--- config.mk ---
export PLATFORM = ihp-sg13g2
export DESIGN_NAME = sram_offset_sequencer_flat
export DESIGN_NICKNAME = d
export VERILOG_FILES = /design/src/rtl/sram_seq_pkg.sv /design/src/rtl/sram_offset_sequencer_if.sv /design/src/rtl/sram_offset_sequencer_rr_arbiter.sv /design/src/rtl/sram_offset_sequencer.sv /design/src/flat_wrapper.sv
export SDC_FILE = /design/constraint.sdc
export NUM_CORES = 1
export LEC_CHECK = 0
export BUFFER_PORTS_ARGS = -buffer_cell sg13g2_buf_2
export CAP_MARGIN = 20
export CORE_UTILIZATION = 46
export DETAILED_ROUTE_END_ITERATION = 6
export GPL_TIMING_DRIVEN = 0
export PLACE_DENSITY = 0.78
export SYNTH_ARGS = -nofsm -noshare
export SYNTH_HDL_FRONTEND = slang
export SYNTH_HIERARCHICAL = 1
export SYNTH_SLANG_ARGS = --single-unit
--- constraint.sdc ---
create_clock -name clk -period 1.7 [get_ports clk]
set_clock_uncertainty 0.15 [all_clocks]
set_input_delay 0.51 -clock clk [delete_from_list [all_inputs] [get_ports clk]]
set_output_delay 0.51 -clock clk [all_outputs]
set_load 0.02 [all_outputs]
--- src/rtl/sram_seq_pkg.sv ---
// Shared types for the SRAM offset sequencer.
// FSM encoding and channel-index width helper.
package sram_seq_pkg;

  typedef enum logic {
    IDLE  = 1'b0,
    ISSUE = 1'b1
  } seq_state_t;

  localparam int OFFSET_W_DEF = 7;
  localparam int NUM_CH_DEF   = 2;
  localparam int LEN_W_DEF    = 7;
  localparam int CH_W         = $clog2(NUM_CH_DEF);

  function automatic int ch_w(input int n);
    return (n <= 2) ? 1 : $clog2(n);
  endfunction

endpackage

--- src/rtl/sram_offset_sequencer_if.sv ---
// Request/SRAM bundle between requesters and the sequencer.
// master = requester/controller side, slave = sequencer.
interface sram_offset_sequencer_if
  import sram_seq_pkg::*;
#(
  parameter int OFFSET_W = 7,
  parameter int NUM_CH   = 2,
  parameter int LEN_W    = 7
);
  localparam int CHW = ch_w(NUM_CH);

  logic [NUM_CH-1:0]          req_valid;
  logic [NUM_CH-1:0]          req_mode;
  logic [NUM_CH*OFFSET_W-1:0] req_offset;
  logic [NUM_CH*LEN_W-1:0]    req_len;
  logic [NUM_CH-1:0]          req_ready;
  logic                       sram_ready;
  logic                       sram_en;
  logic [OFFSET_W-1:0]        sram_offset;
  logic [CHW-1:0]             sram_ch;
  logic                       burst_done;
  logic                       busy;

  modport master (
    output req_valid, req_mode, req_offset,
    output req_len, sram_ready,
    input  req_ready, sram_en, sram_offset,
    input  sram_ch, burst_done, busy
  );

  modport slave (
    input  req_valid, req_mode, req_offset,
    input  req_len, sram_ready,
    output req_ready, sram_en, sram_offset,
    output sram_ch, burst_done, busy
  );

endinterface

--- src/rtl/sram_offset_sequencer_rr_arbiter.sv ---
// Combinational round-robin pick: first request
// at or after ptr, wrapping.
module rr_arbiter
  import sram_seq_pkg::*;
#(
  parameter int NUM_CH = 2,
  parameter int CHW    = ch_w(NUM_CH)
) (
  input  logic [NUM_CH-1:0] req,
  input  logic [CHW-1:0]    ptr,
  input  logic              en,
  output logic [NUM_CH-1:0] grant,
  output logic [CHW-1:0]    idx,
  output logic              any
);

  always_comb begin
    grant = '0;
    idx   = '0;
    any   = 1'b0;
    if (en) begin
      for (int k = 0; k < NUM_CH; k++) begin
        if (!any &&
            req[(int'(ptr) + k) % NUM_CH]) begin
          any   = 1'b1;
          grant[(int'(ptr) + k) % NUM_CH] = 1'b1;
          idx   = CHW'((int'(ptr) + k) % NUM_CH);
        end
      end
    end
  end

endmodule

--- src/rtl/sram_offset_sequencer.sv ---
// Round-robin multi-channel SRAM offset sequencer.
// Single-word or auto-incrementing burst streams.
module sram_offset_sequencer
  import sram_seq_pkg::*;
#(
  parameter int OFFSET_W = 7,
  parameter int NUM_CH   = 2,
  parameter int LEN_W    = 7
) (
  input logic clk,
  input logic rst,
  sram_offset_sequencer_if.slave bus
);

  localparam int CHW = ch_w(NUM_CH);

  seq_state_t          state;
  logic [CHW-1:0]      ptr;
  logic [OFFSET_W-1:0] off_q;
  logic [CHW-1:0]      ch_q;
  logic [LEN_W-1:0]    rem;
  logic                done_q;

  logic [NUM_CH-1:0]   grant;
  logic [CHW-1:0]      gidx;
  logic                any;
  logic [OFFSET_W-1:0] sel_off;
  logic [LEN_W-1:0]    sel_len;
  logic                sel_mode;
  logic [LEN_W-1:0]    beats;
  logic [CHW-1:0]      ptr_nxt;

  rr_arbiter #(
    .NUM_CH (NUM_CH),
    .CHW    (CHW)
  ) u_arb (
    .req   (bus.req_valid),
    .ptr   (ptr),
    .en    (state == IDLE),
    .grant (grant),
    .idx   (gidx),
    .any   (any)
  );

  always_comb begin
    sel_off  = bus.req_offset[int'(gidx)*OFFSET_W +: OFFSET_W];
    sel_len  = bus.req_len[int'(gidx)*LEN_W +: LEN_W];
    sel_mode = bus.req_mode[gidx];
    // a zero-length burst still moves one word
    beats    = (sel_mode && sel_len != '0) ?
               sel_len : LEN_W'(1);
    ptr_nxt  = (gidx == CHW'(NUM_CH - 1)) ?
               '0 : gidx + 1'b1;
  end

  always_ff @(posedge clk) begin
    if (rst) begin
      state  <= IDLE;
      ptr    <= '0;
      off_q  <= '0;
      ch_q   <= '0;
      rem    <= '0;
      done_q <= 1'b0;
    end else begin
      done_q <= 1'b0;
      unique case (state)
        IDLE: begin
          if (any) begin
            state <= ISSUE;
            off_q <= sel_off;
            ch_q  <= gidx;
            rem   <= beats;
            ptr   <= ptr_nxt;
          end
        end
        ISSUE: begin
          if (bus.sram_ready) begin
            if (rem == LEN_W'(1)) begin
              state  <= IDLE;
              done_q <= 1'b1;
            end else begin
              off_q <= off_q + 1'b1;
              rem   <= rem - 1'b1;
            end
          end
        end
        default: state <= IDLE;
      endcase
    end
  end

  assign bus.req_ready   = grant;
  assign bus.sram_en     = (state == ISSUE);
  assign bus.busy        = (state == ISSUE);
  assign bus.sram_offset = off_q;
  assign bus.sram_ch     = ch_q;
  assign bus.burst_done  = done_q;

endmodule

--- src/flat_wrapper.sv ---
// flat-port wrapper written by rule: the top's interface ports become plain ports
module sram_offset_sequencer_flat import sram_seq_pkg::*;
#(
  parameter int OFFSET_W = 7,
  parameter int NUM_CH   = 2,
  parameter int LEN_W    = 7
)
  (clk, rst, bus_req_valid, bus_req_mode, bus_req_offset, bus_req_len, bus_sram_ready, bus_req_ready, bus_sram_en, bus_sram_offset, bus_sram_ch, bus_burst_done, bus_busy);
  sram_offset_sequencer_if #(.OFFSET_W(OFFSET_W), .NUM_CH(NUM_CH), .LEN_W(LEN_W)) bus_i ();
  input logic clk;
  input logic rst;
  input wire logic [$bits(bus_i.req_valid)-1:0] bus_req_valid;
  input wire logic [$bits(bus_i.req_mode)-1:0] bus_req_mode;
  input wire logic [$bits(bus_i.req_offset)-1:0] bus_req_offset;
  input wire logic [$bits(bus_i.req_len)-1:0] bus_req_len;
  input wire logic [$bits(bus_i.sram_ready)-1:0] bus_sram_ready;
  output wire logic [$bits(bus_i.req_ready)-1:0] bus_req_ready;
  output wire logic [$bits(bus_i.sram_en)-1:0] bus_sram_en;
  output wire logic [$bits(bus_i.sram_offset)-1:0] bus_sram_offset;
  output wire logic [$bits(bus_i.sram_ch)-1:0] bus_sram_ch;
  output wire logic [$bits(bus_i.burst_done)-1:0] bus_burst_done;
  output wire logic [$bits(bus_i.busy)-1:0] bus_busy;
  assign bus_i.req_valid = bus_req_valid;
  assign bus_i.req_mode = bus_req_mode;
  assign bus_i.req_offset = bus_req_offset;
  assign bus_i.req_len = bus_req_len;
  assign bus_i.sram_ready = bus_sram_ready;
  assign bus_req_ready = bus_i.req_ready;
  assign bus_sram_en = bus_i.sram_en;
  assign bus_sram_offset = bus_i.sram_offset;
  assign bus_sram_ch = bus_i.sram_ch;
  assign bus_burst_done = bus_i.burst_done;
  assign bus_busy = bus_i.busy;
  sram_offset_sequencer #(.OFFSET_W(OFFSET_W), .NUM_CH(NUM_CH), .LEN_W(LEN_W)) u_core (.clk(clk), .rst(rst), .bus(bus_i));
endmodule
--- ihp-sg13g2_excerpts/config.mk ---
# Some lines of ihp-sg13g2/config.mk
# A value set with ?= is a default, which the design's own settings replace.
export DONT_USE_CELLS += \
sg13g2_lgcp_1 \
sg13g2_sighold \
sg13g2_slgcp_1 \
sg13g2_dfrbp_2
export IO_PLACER_V ?= Metal2
export IO_PLACER_H ?= Metal3
export MIN_ROUTING_LAYER    ?= Metal2
export MAX_ROUTING_LAYER    ?= Metal5
--- ihp-sg13g2_excerpts/tech.lef ---
# Some lines of ihp-sg13g2/lef/sg13g2_tech.lef
LAYER Metal2
  TYPE ROUTING ;
  DIRECTION VERTICAL ;
  PITCH 0.48 ;
  WIDTH 0.20 ;
END Metal2
LAYER Metal3
  TYPE ROUTING ;
  DIRECTION HORIZONTAL ;
  PITCH 0.42 ;
  WIDTH 0.20 ;
END Metal3
LAYER Metal4
  TYPE ROUTING ;
  DIRECTION VERTICAL ;
  PITCH 0.48 ;
  WIDTH 0.20 ;
END Metal4
LAYER Metal5
  TYPE ROUTING ;
  DIRECTION HORIZONTAL ;
  PITCH 0.42 ;
  WIDTH 0.20 ;
END Metal5
# Some lines of ihp-sg13g2/lef/sg13g2_stdcell.lef
SITE CoreSite
  CLASS CORE ;
  SIZE 0.48 BY 3.78 ;
END CoreSite
--- ihp-sg13g2_excerpts/setRC.tcl ---
# Some lines of ihp-sg13g2/setRC.tcl
# kohm/um and pF/um, for estimates until the routed wires are extracted.
set_layer_rc -layer Metal2 -resistance 2.53519E-03 -capacitance 1.69121E-04
set_layer_rc -layer Metal3 -resistance 1.54329E-03 -capacitance 1.82832E-04
set_layer_rc -layer Metal4 -resistance 6.31424E-04 -capacitance 1.66454E-04
set_layer_rc -layer Metal5 -resistance 6.84051E-04 -capacitance 8.57431E-05
set_wire_rc -signal -resistance 2.07259E-03 -capacitance 1.73072E-04
set_wire_rc -clock -resistance 2.48603E-03 -capacitance 1.44812E-04
--- ihp-sg13g2_excerpts/cells.lib ---
/* Excerpt of the cell library that the flow read, with its values unchanged. Cells: for some kinds
   of gate, the type with the most total area after synthesis. It also covers part of the worst
   setup path after layout. Delay tables are given for some arcs of that path, cut to the rows and
   columns near its slews and loads. Where several tables fit an arc's edges, the slowest sets its
   delay; tables that set no delay on this path are left out. Further tables are examples, with
   their first few index points only. Everything else is left out. */
/* ihp-sg13g2/lib/sg13g2_stdcell_typ_1p20V_25C.lib */
library (sg13g2_stdcell_typ_1p20V_25C) {
  delay_model : table_lookup;
  capacitive_load_unit (1,pf);
  leakage_power_unit : "1pW";
  time_unit : "1ns";
  voltage_unit : "1V";
  nom_temperature : 25;
  nom_voltage : 1.2;
  operating_conditions (sg13g2_stdcell_typ_1p20V_25C) {
    process : 1;
    temperature : 25;
    voltage : 1.2;
  }
  power_lut_template (POWER_7x7ds1) {
    variable_1 : input_transition_time;
    variable_2 : total_output_net_capacitance;
  }
  lu_table_template (TIMING_DELAY_7x7ds1) {
    variable_1 : input_net_transition;
    variable_2 : total_output_net_capacitance;
  }
  power_lut_template (passive_POWER_7x1ds1) {
    variable_1 : input_transition_time;
  }
  cell (sg13g2_a21oi_1) {
    area : 9.072;
    cell_leakage_power : 114.477;
    pin (Y) {
      direction : "output";
      function : "!((A1*A2)+B1)";
      internal_power () {
        related_pin : "B1";
        rise_power (POWER_7x7ds1) {
          index_1 ("0.0186, 0.0966");
          index_2 ("0.001, 0.0234");
          values ( \
            "0.00220478, 0.00264468", \
            "0.00214634, 0.00240001" \
          );
        }
      }
    }
    pin (A1) {
      direction : "input";
      capacitance : 0.00301392;
      rise_capacitance : 0.00298592;
      fall_capacitance : 0.00304192;
    }
    pin (A2) {
      direction : "input";
      capacitance : 0.00304949;
      rise_capacitance : 0.00309582;
      fall_capacitance : 0.00300316;
    }
    pin (B1) {
      direction : "input";
      capacitance : 0.00287829;
      rise_capacitance : 0.0029488;
      fall_capacitance : 0.00280779;
    }
  }
  cell (sg13g2_a21oi_2) {
    area : 14.5152;
    pin (Y) {
      direction : "output";
      function : "!((A1*A2)+B1)";
      timing () {
        related_pin : "B1";
        timing_sense : negative_unate;
        timing_type : combinational;
        when : "(A1 * !A2)";
        cell_rise (TIMING_DELAY_7x7ds1) {
          index_1 ("0.0186, 0.0966, 0.174");
          index_2 ("0.001, 0.0468");
          values ( \
            "0.0401992, 0.177198", \
            "0.0660543, 0.212434", \
            "0.0811689, 0.246335" \
          );
        }
      }
    }
    pin (A1) {
      direction : "input";
      capacitance : 0.00581304;
      rise_capacitance : 0.00575811;
      fall_capacitance : 0.00586796;
    }
    pin (A2) {
      direction : "input";
      capacitance : 0.00608028;
      rise_capacitance : 0.00617136;
      fall_capacitance : 0.0059892;
    }
    pin (B1) {
      direction : "input";
      capacitance : 0.00564011;
      rise_capacitance : 0.00578165;
      fall_capacitance : 0.00549856;
    }
  }
  cell (sg13g2_buf_2) {
    area : 9.072;
    pin (X) {
      direction : "output";
      function : "A";
      timing () {
        related_pin : "A";
        timing_sense : positive_unate;
        timing_type : combinational;
        cell_rise (TIMING_DELAY_7x7ds1) {
          index_1 ("0.0186, 0.0966");
          index_2 ("0.001, 0.0468");
          values ( \
            "0.0560683, 0.126202", \
            "0.0935084, 0.164723" \
          );
        }
      }
    }
    pin (A) {
      direction : "input";
      capacitance : 0.00261926;
      rise_capacitance : 0.002663;
      fall_capacitance : 0.00257552;
    }
  }
  cell (sg13g2_buf_8) {
    area : 23.5872;
    pin (X) {
      direction : "output";
      function : "A";
      timing () {
        related_pin : "A";
        timing_sense : positive_unate;
        timing_type : combinational;
        cell_rise (TIMING_DELAY_7x7ds1) {
          index_1 ("0.0186, 0.0966, 0.174");
          index_2 ("0.001, 0.1872, 0.312");
          values ( \
            "0.0558704, 0.128711, 0.172578", \
            "0.0936785, 0.167695, 0.211413", \
            "0.118276, 0.194256, 0.23788" \
          );
        }
        cell_fall (TIMING_DELAY_7x7ds1) {
          index_1 ("0.0186, 0.0966");
          index_2 ("0.001, 0.1872");
          values ( \
            "0.0630408, 0.128584", \
            "0.100198, 0.166951" \
          );
        }
      }
    }
    pin (A) {
      direction : "input";
      capacitance : 0.00856578;
      rise_capacitance : 0.00870885;
      fall_capacitance : 0.00842272;
    }
  }
  cell (sg13g2_dfrbpq_1) {
    area : 48.9888;
    cell_leakage_power : 510.516;
    pin (Q) {
      direction : "output";
      function : "IQ";
    }
    pin (CLK) {
      direction : "input";
      capacitance : 0.00276968;
      rise_capacitance : 0.00296935;
      fall_capacitance : 0.00253673;
      internal_power () {
        rise_power (passive_POWER_7x1ds1) {
          index_1 ("0.0186, 0.0966");
          values ( \
            "0.0110468, 0.0106605" \
          );
        }
      }
    }
    pin (D) {
      direction : "input";
      capacitance : 0.00141962;
      rise_capacitance : 0.00140953;
      fall_capacitance : 0.00142972;
    }
    pin (RESET_B) {
      direction : "input";
      capacitance : 0.00508666;
      rise_capacitance : 0.00509659;
      fall_capacitance : 0.00507838;
    }
    ff (IQ,IQN) {
      clear : "RESET_B'";
      clocked_on : "CLK";
      next_state : "D";
    }
  }
  cell (sg13g2_dfrbpq_2) {
    area : 50.8032;
    pin (Q) {
      direction : "output";
      function : "IQ";
      timing () {
        related_pin : "CLK";
        timing_sense : non_unate;
        timing_type : rising_edge;
        cell_fall (TIMING_DELAY_7x7ds1) {
          index_1 ("0.0186, 0.0966, 0.174");
          index_2 ("0.001, 0.0468");
          values ( \
            "0.166796, 0.229169", \
            "0.204373, 0.266674", \
            "0.229688, 0.291984" \
          );
        }
      }
    }
    pin (CLK) {
      direction : "input";
      capacitance : 0.00277906;
      rise_capacitance : 0.00297907;
      fall_capacitance : 0.00254571;
    }
    pin (D) {
      direction : "input";
      capacitance : 0.00142328;
      rise_capacitance : 0.00141333;
      fall_capacitance : 0.00143324;
    }
    pin (RESET_B) {
      direction : "input";
      capacitance : 0.00513072;
      rise_capacitance : 0.00514108;
      fall_capacitance : 0.00512209;
    }
    ff (IQ,IQN) {
      clear : "RESET_B'";
      clocked_on : "CLK";
      next_state : "D";
    }
  }
  cell (sg13g2_inv_2) {
    area : 7.2576;
    pin (Y) {
      direction : "output";
      function : "!(A)";
      timing () {
        related_pin : "A";
        timing_sense : negative_unate;
        timing_type : combinational;
        cell_rise (TIMING_DELAY_7x7ds1) {
          index_1 ("0.0186, 0.0966, 0.174");
          index_2 ("0.001, 0.0468, 0.078");
          values ( \
            "0.0178818, 0.0843021, 0.127549", \
            "0.0336635, 0.126716, 0.171697", \
            "0.0413265, 0.160105, 0.210484" \
          );
        }
      }
    }
    pin (A) {
      direction : "input";
      capacitance : 0.00567488;
      rise_capacitance : 0.0057764;
      fall_capacitance : 0.00557335;
    }
  }
  cell (sg13g2_nand2_1) {
    area : 7.2576;
    cell_leakage_power : 81.2456;
    pin (Y) {
      direction : "output";
      function : "!(A*B)";
      timing () {
        related_pin : "A";
        timing_sense : negative_unate;
        timing_type : combinational;
        cell_fall (TIMING_DELAY_7x7ds1) {
          index_1 ("0.0186, 0.0966");
          index_2 ("0.001, 0.0234, 0.039");
          values ( \
            "0.0301493, 0.124142, 0.187883", \
            "0.0529312, 0.165599, 0.230177" \
          );
        }
      }
    }
    pin (A) {
      direction : "input";
      capacitance : 0.00288593;
      rise_capacitance : 0.00292764;
      fall_capacitance : 0.00284422;
    }
    pin (B) {
      direction : "input";
      capacitance : 0.00297812;
      rise_capacitance : 0.00309603;
      fall_capacitance : 0.0028602;
    }
  }
  cell (sg13g2_o21ai_1) {
    area : 9.072;
    cell_leakage_power : 126.64;
    pin (Y) {
      direction : "output";
      function : "!((A1+A2)*B1)";
    }
    pin (A1) {
      direction : "input";
      capacitance : 0.00337155;
      rise_capacitance : 0.00346418;
      fall_capacitance : 0.00327892;
    }
    pin (A2) {
      direction : "input";
      capacitance : 0.0033406;
      rise_capacitance : 0.00352754;
      fall_capacitance : 0.00315366;
    }
    pin (B1) {
      direction : "input";
      capacitance : 0.00320963;
      rise_capacitance : 0.00329962;
      fall_capacitance : 0.00311964;
    }
  }
}
* Word level (Yosys, flattened, before mapping) *
Index checks and enable logic that the tools add are counted.

word-level totals
  flip-flop bits (word level) = 18
  output and inout bits = 13

cells by class
  $add $sub $neg = 4
  multipliers = 1
  $lt $le $gt $ge = 5
  eq/ne operators = 4
  shift-type cells = 2
  mux-type cells = 37
  bitwise operators = 4
  reductions and logical operators = 9

operators with widths
  cell                                                                     count
  14-bit by 32-bit indexed part select with 7-bit output                   2
  7-bit 2-to-1 mux                                                         7
  7-bit one-hot mux with 2 select lines                                    2
  1-bit 2-to-1 mux                                                         21
  2-bit 2-to-1 mux                                                         4
  7-bit by 1-bit adder with 7-bit output, second input constant            1
  7-bit by 1-bit equality test with 1-bit output, second input constant    1
  7-bit nonzero test                                                       1
  7-bit by 1-bit subtractor with 7-bit output, second input constant       1
  1-bit logical AND                                                        4
  1-bit by 2-bit < comparator with 1-bit output, second input constant     2
  1-bit by 3-bit multiplier with 4-bit output, second input constant       1
  2-bit inequality test, second input constant                             2
  2-bit by 3-bit < comparator with 1-bit output, second input constant     1
  3-bit AND reduction                                                      1
  3-bit OR reduction                                                       1
  1-bit adder, second input constant                                       2
  1-bit demux with 1-bit select                                            2
  2-bit by 1-bit >= comparator with 1-bit output, second input constant    1
  2-bit by 1-bit inequality test with 1-bit output, second input constant  1
  1-bit inverter                                                           2
  2-bit OR                                                                 1
  1-bit one-hot mux with 2 select lines                                    1
  2-bit AND reduction                                                      1
  other kinds (3)                                                          3

* Depth between registers and ports, before layout *
  depth after elaboration = 15
  gate-level depth with buffers = 12

* Modules after synthesis *
The synthesis kept the hierarchy.

by module, submodules not included
  module                 instances  cells an instance  area an instance (um2)  seq. area each (um2)
  sram_offset_sequencer  1          173                2362.2                  881.8
  rr_arbiter             1          8                  59.9                    0.0

* Worst setup path after synthesis *
No wires, ideal clock.

  path kind = input port to flip-flop
  start point = input port bus_req_valid[1]
  end point = register u_core.rem[3]
  arrival time = 1.229 ns
  data required time = 1.427 ns
  path slack = 0.199 ns
  stages = 9
  path buffers = 2
  path through = nand2_1 -> a21oi_1 -> buf_2 -> and2_1 -> buf_1 -> a22oi_1 -> o21ai_1 -> nand2_1 -> a21oi_1

on the way
  longest elaborated chain between the ends = 15
  elaborated cells between the ends (all ways) = 25

ends and longest elaborated chain
  element                                                 RTL line                                RTL
  start, declared                                         flat_wrapper.sv:12                      input wire logic [$bits(bus_i.req_valid)-1:0] bus_req_valid;
  1-bit 2-to-1 mux (not written as such) (2 in series)    sram_offset_sequencer_rr_arbiter.sv:24  req[(int'(ptr) + k) % NUM_CH]) begin
  1-bit 2-to-1 mux                                        sram_offset_sequencer_rr_arbiter.sv:23  if (!any &&
  1-bit 2-to-1 mux                                        sram_offset_sequencer_rr_arbiter.sv:21  if (en) begin
  1-bit logical NOT                                       sram_offset_sequencer_rr_arbiter.sv:23
  1-bit logical AND                                       sram_offset_sequencer_rr_arbiter.sv:23
  1-bit 2-to-1 mux *                                      sram_offset_sequencer_rr_arbiter.sv:23
  1-bit 2-to-1 mux *                                      sram_offset_sequencer_rr_arbiter.sv:21
  via u_core.gidx                                         sram_offset_sequencer.sv:25             logic [CHW-1:0] gidx;
  1-bit by 3-bit multiplier with 4-bit output             sram_offset_sequencer.sv:47             sel_len = bus.req_len[int'(gidx)*LEN_W +: LEN_W];
  14-bit by 32-bit indexed part select with 7-bit output  sram_offset_sequencer.sv:47
  7-bit nonzero test                                      sram_offset_sequencer.sv:50             beats = (sel_mode && sel_len != '0) ?
  1-bit logical AND                                       sram_offset_sequencer.sv:50
  7-bit 2-to-1 mux *                                      sram_offset_sequencer.sv:50
  7-bit 2-to-1 mux *                                      sram_offset_sequencer.sv:68             if (any) begin
  7-bit one-hot mux with 2 select lines *                 sram_offset_sequencer.sv:66             unique case (state)
  end signal, assigned                                    sram_offset_sequencer.sv:72             rem <= beats;
  end signal, assigned                                    sram_offset_sequencer.sv:83             rem <= rem - 1'b1;
  end, declared                                           sram_offset_sequencer.sv:21             logic [LEN_W-1:0] rem;

The timed path passes the listed nets; every way through them passes the cells marked *. The select of a mux whose other input is x is not followed.
A chain may end at the register's enable or synchronous reset.

* Final worst setup path *
  start point = register u_core.state (netlist: u_core/bus.busy)
  end point = output port bus_req_ready[1]

on the way
  longest elaborated chain between the ends = 1

ends and longest elaborated chain
  element                 RTL line                                RTL
  start, declared         sram_offset_sequencer.sv:17             seq_state_t state;
  start signal, assigned  sram_offset_sequencer.sv:58             state <= IDLE;
  start signal, assigned  sram_offset_sequencer.sv:69             state <= ISSUE;
  start signal, assigned  sram_offset_sequencer.sv:79             state <= IDLE;
  2-bit 2-to-1 mux        sram_offset_sequencer_rr_arbiter.sv:21
  end, declared           flat_wrapper.sv:17                      output wire logic [$bits(bus_i.req_ready)-1:0] bus_req_ready;

No other way between the ends.

* The excerpt's cells in the synthesized netlist *
cells by type
  cell type         count  area (um2)
  dfrbpq_1          18     881.8
  a21oi_1           26     235.9
  o21ai_1           20     181.4
  nand2_1           22     159.7
  buf_8             2      47.2
  buf_2             2      18.1
  other types (24)  91     898.0
  total             181    2422.1

* Cell delays on the worst setup path of the routed design *
Extracted parasitics: loads include the wires, and delays are computed at the effective capacitance, not at the whole load.

start of the path
  path kind = flip-flop to output port
  launch clock arrival = 0.1810 ns

arc by arc
  cell type  timing arc  edge in and out  wire delay to the input (ns)  slew at the input (ns)  fanout  output load (pF)  cell delay (ns)
  dfrbpq_2   CLK->Q      rise->fall       0.0000                        0.0377                  5       0.0212            0.2034
  buf_8      A->X        fall->fall       0.0003                        0.0451                  3       0.0136            0.0801
  buf_4      A->X        fall->fall       0.0001                        0.0216                  8       0.0431            0.0926
  inv_2      A->Y        fall->rise       0.0010                        0.0463                  2       0.0155            0.0475
  buf_8      A->X        rise->rise       0.0002                        0.0421                  5       0.0326            0.0796
  nand2_1    A->Y        rise->fall       0.0004                        0.0297                  1       0.0069            0.0587
  a21oi_2    B1->Y       fall->rise       0.0000                        0.0509                  2       0.0072            0.0701
  buf_2      A->X        rise->rise       0.0000                        0.0595                  1       0.0102            0.0898
  buf_8      A->X        rise->rise       0.0001                        0.0332                  1       0.0221            0.0712

at the end point
  arrival time = 0.9765 ns
  data required time = 1.0400 ns
  path slack = 0.0635 ns

==> results.sh <==
export IMPL_ys_flop_type="dfrbpq_1"
export IMPL_powerDensity_nw_per_um2=379
export IMPL_max_slew_margin_rel_pct=87.8
export IMPL_crit_arrival_ns=0.98
export IMPL_path_clk_slew_ns=0.04
export IMPL_taps=0
export IMPL_synth_top_area_share_pct=36.4
export IMPL_setup_tns_ns=0
export IMPL_clk_latency_ns=0.18
export IMPL_yosys_top_cells_count="a21oi_1 (26), nand2_1 (22), o21ai_1 (20), dfrbpq_1 (18), nor2_1 (14)"
export IMPL_p_total_mw=1.23
export IMPL_syn_to_final_growth_pct=33.6
export IMPL_drc_errors=0
export IMPL_vias=1523
export IMPL_grt_max_degree=9
export IMPL_ys_ff_latch=18
export IMPL_final_util_pct=66.0
export IMPL_clock_sinks=18
export IMPL_grt_pass1_wl_microns=9260
export IMPL_initial_core_util_pct=49.4
export IMPL_period_minus_slack_ns=1.64
export IMPL_std_cell_rows=18
export IMPL_antenna_found_initial=0
export IMPL_cp_slowest_stage_delay_ns=0.20
export IMPL_synth_distinct_cells=30
export IMPL_routed_via_density=5.77
export IMPL_fillCellCount=284
export IMPL_diodes=0
export IMPL_overflow=0
export IMPL_leakage_nw=119
export IMPL_maxCapViolations=0
export IMPL_wl_metal3_microns=2720
export IMPL_syn_area_per_cell_sq_um=13.4
export IMPL_drtIter0Drc=76
export IMPL_worst_pin_slew_ns=0.306
export IMPL_endpoint_kind="primary output"
export IMPL_die_y_microns=108
export IMPL_required_ns=1.04
export IMPL_setup_viol=0
export IMPL_ys_warn_count=5
export IMPL_cp_max_fo=8
export IMPL_drv_slew=0
export IMPL_crit_slowest_cell="dfrbpq_2"
export IMPL_hold_viol=0
export IMPL_cts_root_buf="buf_4"
export IMPL_crit_family="buffers and inverters"
export IMPL_top_layer="Metal5"
export IMPL_first_global_vias=1496
export IMPL_synth_top_cell_by_area="dfrbpq_1"
export IMPL_metal2Wirelength_microns=3020
export IMPL_cp_num_buf_inv=6
export IMPL_layout_cells_non_filler=264
export IMPL_synth_most_common_cell="a21oi_1"
export IMPL_dpl_cell_count=255
export IMPL_hp_class="flip-flop to flip-flop"
export IMPL_drv_fanout=0
export IMPL_dr_pass1_iters=4
export IMPL_drive_gt1_share_pct=28.4
export IMPL_start_kind="flip-flop"
export IMPL_critical_path_class="flip-flop to primary output"
export IMPL_nets=299
export IMPL_fin_area_sq_um=3240
export IMPL_routed_wl_microns=6100
export IMPL_wl_per_cell_microns=23.1
export IMPL_hpwl_microns=4850
export IMPL_dp_slack_ns=-0.471
export IMPL_place_area_sq_um=3040
export IMPL_chipWidth_microns=108
export IMPL_port_buffers=46
export IMPL_netlist_top_cells_area="dfrbpq_1 (36%), a21oi_1 (9.7%), o21ai_1 (7.5%), nand2_1 (6.6%), nor2_1 (4.2%)"
export IMPL_hold_ws_ns=0.170
export IMPL_grtUsageTotal_pct=7.39
export IMPL_cts_tree="done"
export IMPL_route_metal4_wl_microns=314
export IMPL_die_area_sq_um=11600
export IMPL_htreeDepth=2
export IMPL_vdd_drop_max_v=0.00355
export IMPL_gp_congestion=0.559
export IMPL_cpMostUsedCell="buf_8"
export IMPL_clk_path_buf_depth=2
export IMPL_antenna_violating_nets_post_route=0
export IMPL_ios=48
export IMPL_fin_crit_sh_pct=96.3
export IMPL_core_sq_um=4900
export IMPL_synth_cells=181
export IMPL_fmax_mhz=611
export IMPL_outcome="finished, final reports clean"
export IMPL_numCtsBuffers=5
export IMPL_syn_area_sq_um=2420
export IMPL_crit_chain="buf_8 > buf_4 > inv_2 > buf_8 > nand2_1 > a21oi_2 > buf_2 > buf_8"
export IMPL_ys_seq_area_share_pct=36.4
export IMPL_setup_slack_ns=0.0635
==> layout by cell type, fill, tap and decap left out, drive strengths merged, types with 4 or more instances in the layout <==
cell    instances
a21oi          26
nand2b          7
and2            4
nor3            6
a22oi           4
nand2          23
tiehi          18
nor2           14
o21ai          20
dfrbpq         18
nand3          11
inv             8
nor2b           4
buf            78
nand4           8
==> flip-flops by register name, indices dropped and copies added (netlist names) <==
register / count
u_core/bus.burst_done: 1
u_core/bus.busy: 1
u_core/bus.sram_ch: 1
u_core/bus.sram_offset: 7
u_core/ptr: 1
u_core/rem: 7
==> cell type report <==
cell class | instances | area (sq um) | share of cell area (%)
Clock buffer | 5 | 72.6 | 2.24
Clock inverter | 2 | 10.9 | 0.337
Multi-Input combinational cell | 142 | 1340 | 41.5
Buffer | 13 | 178 | 5.50
Tie cell | 18 | 131 | 4.04
Inverter | 6 | 34.5 | 1.07
Sequential cell | 18 | 884 | 27.3
Timing Repair Buffer | 60 | 582 | 18.0
==> power breakdown <==
group	switching (mW)	internal [mW]
clock network	0.0987	0.112
registers	0.0345	0.633
logic	0.184	0.163
==> kinds of logic (layout without fill, tap and decap cells) <==
family | after synthesis | after routing | synth area share [%]
muxes | 3 | 3 | 2.25
and+or+nand+nor | 87 | 87 | 32.6
other | 1 | 18 | 0.300
DFF | 18 | 18 | 36.4
AOI/OAI and AO/OA | 52 | 52 | 20.2
buffers and inverters | 20 | 86 | 8.24
==> per-layer routing <==
| metal | track usage [%] | vias to the layer above |
|---|---|---|
| Metal5 | 0 | - |
| Metal4 | 0.341 | 5 |
| Metal3 | 12.2 | 52 |
| Metal2 | 17.7 | 662 |
| Metal1 | - | 804 |
==> what timing repair did <==
item | CTS | global route
hold buffers | 0 | 0
setup buffers | 2 | 2
setup endpoints to repair | 18 | 13
endpoints found under the hold margin | 0 | 0
resized for setup | 12 | 9
pin swaps | 0 | 2
==> tightest hold or removal path, stage by stage, from the launching register on <==
cell      delay (ns)
dfrbpq_1        0.19
nand2_1         0.04
a21oi_1         0.06
==> worst paths after layout <==
kind	depth (start not counted)	slack, ns	end	start
setup / recovery	8	0.06	bus_req_ready[1]	u_core/bus.busy
hold / removal	2	0.17	u_core/bus.sram_ch	u_core/bus.sram_ch
setup reg to reg	13	0.10	u_core/rem[2]	u_core/bus.busy
hold reg to reg	2	0.17	u_core/bus.sram_ch	u_core/bus.sram_ch
Note: power is estimated with default switching activity, not from simulation.
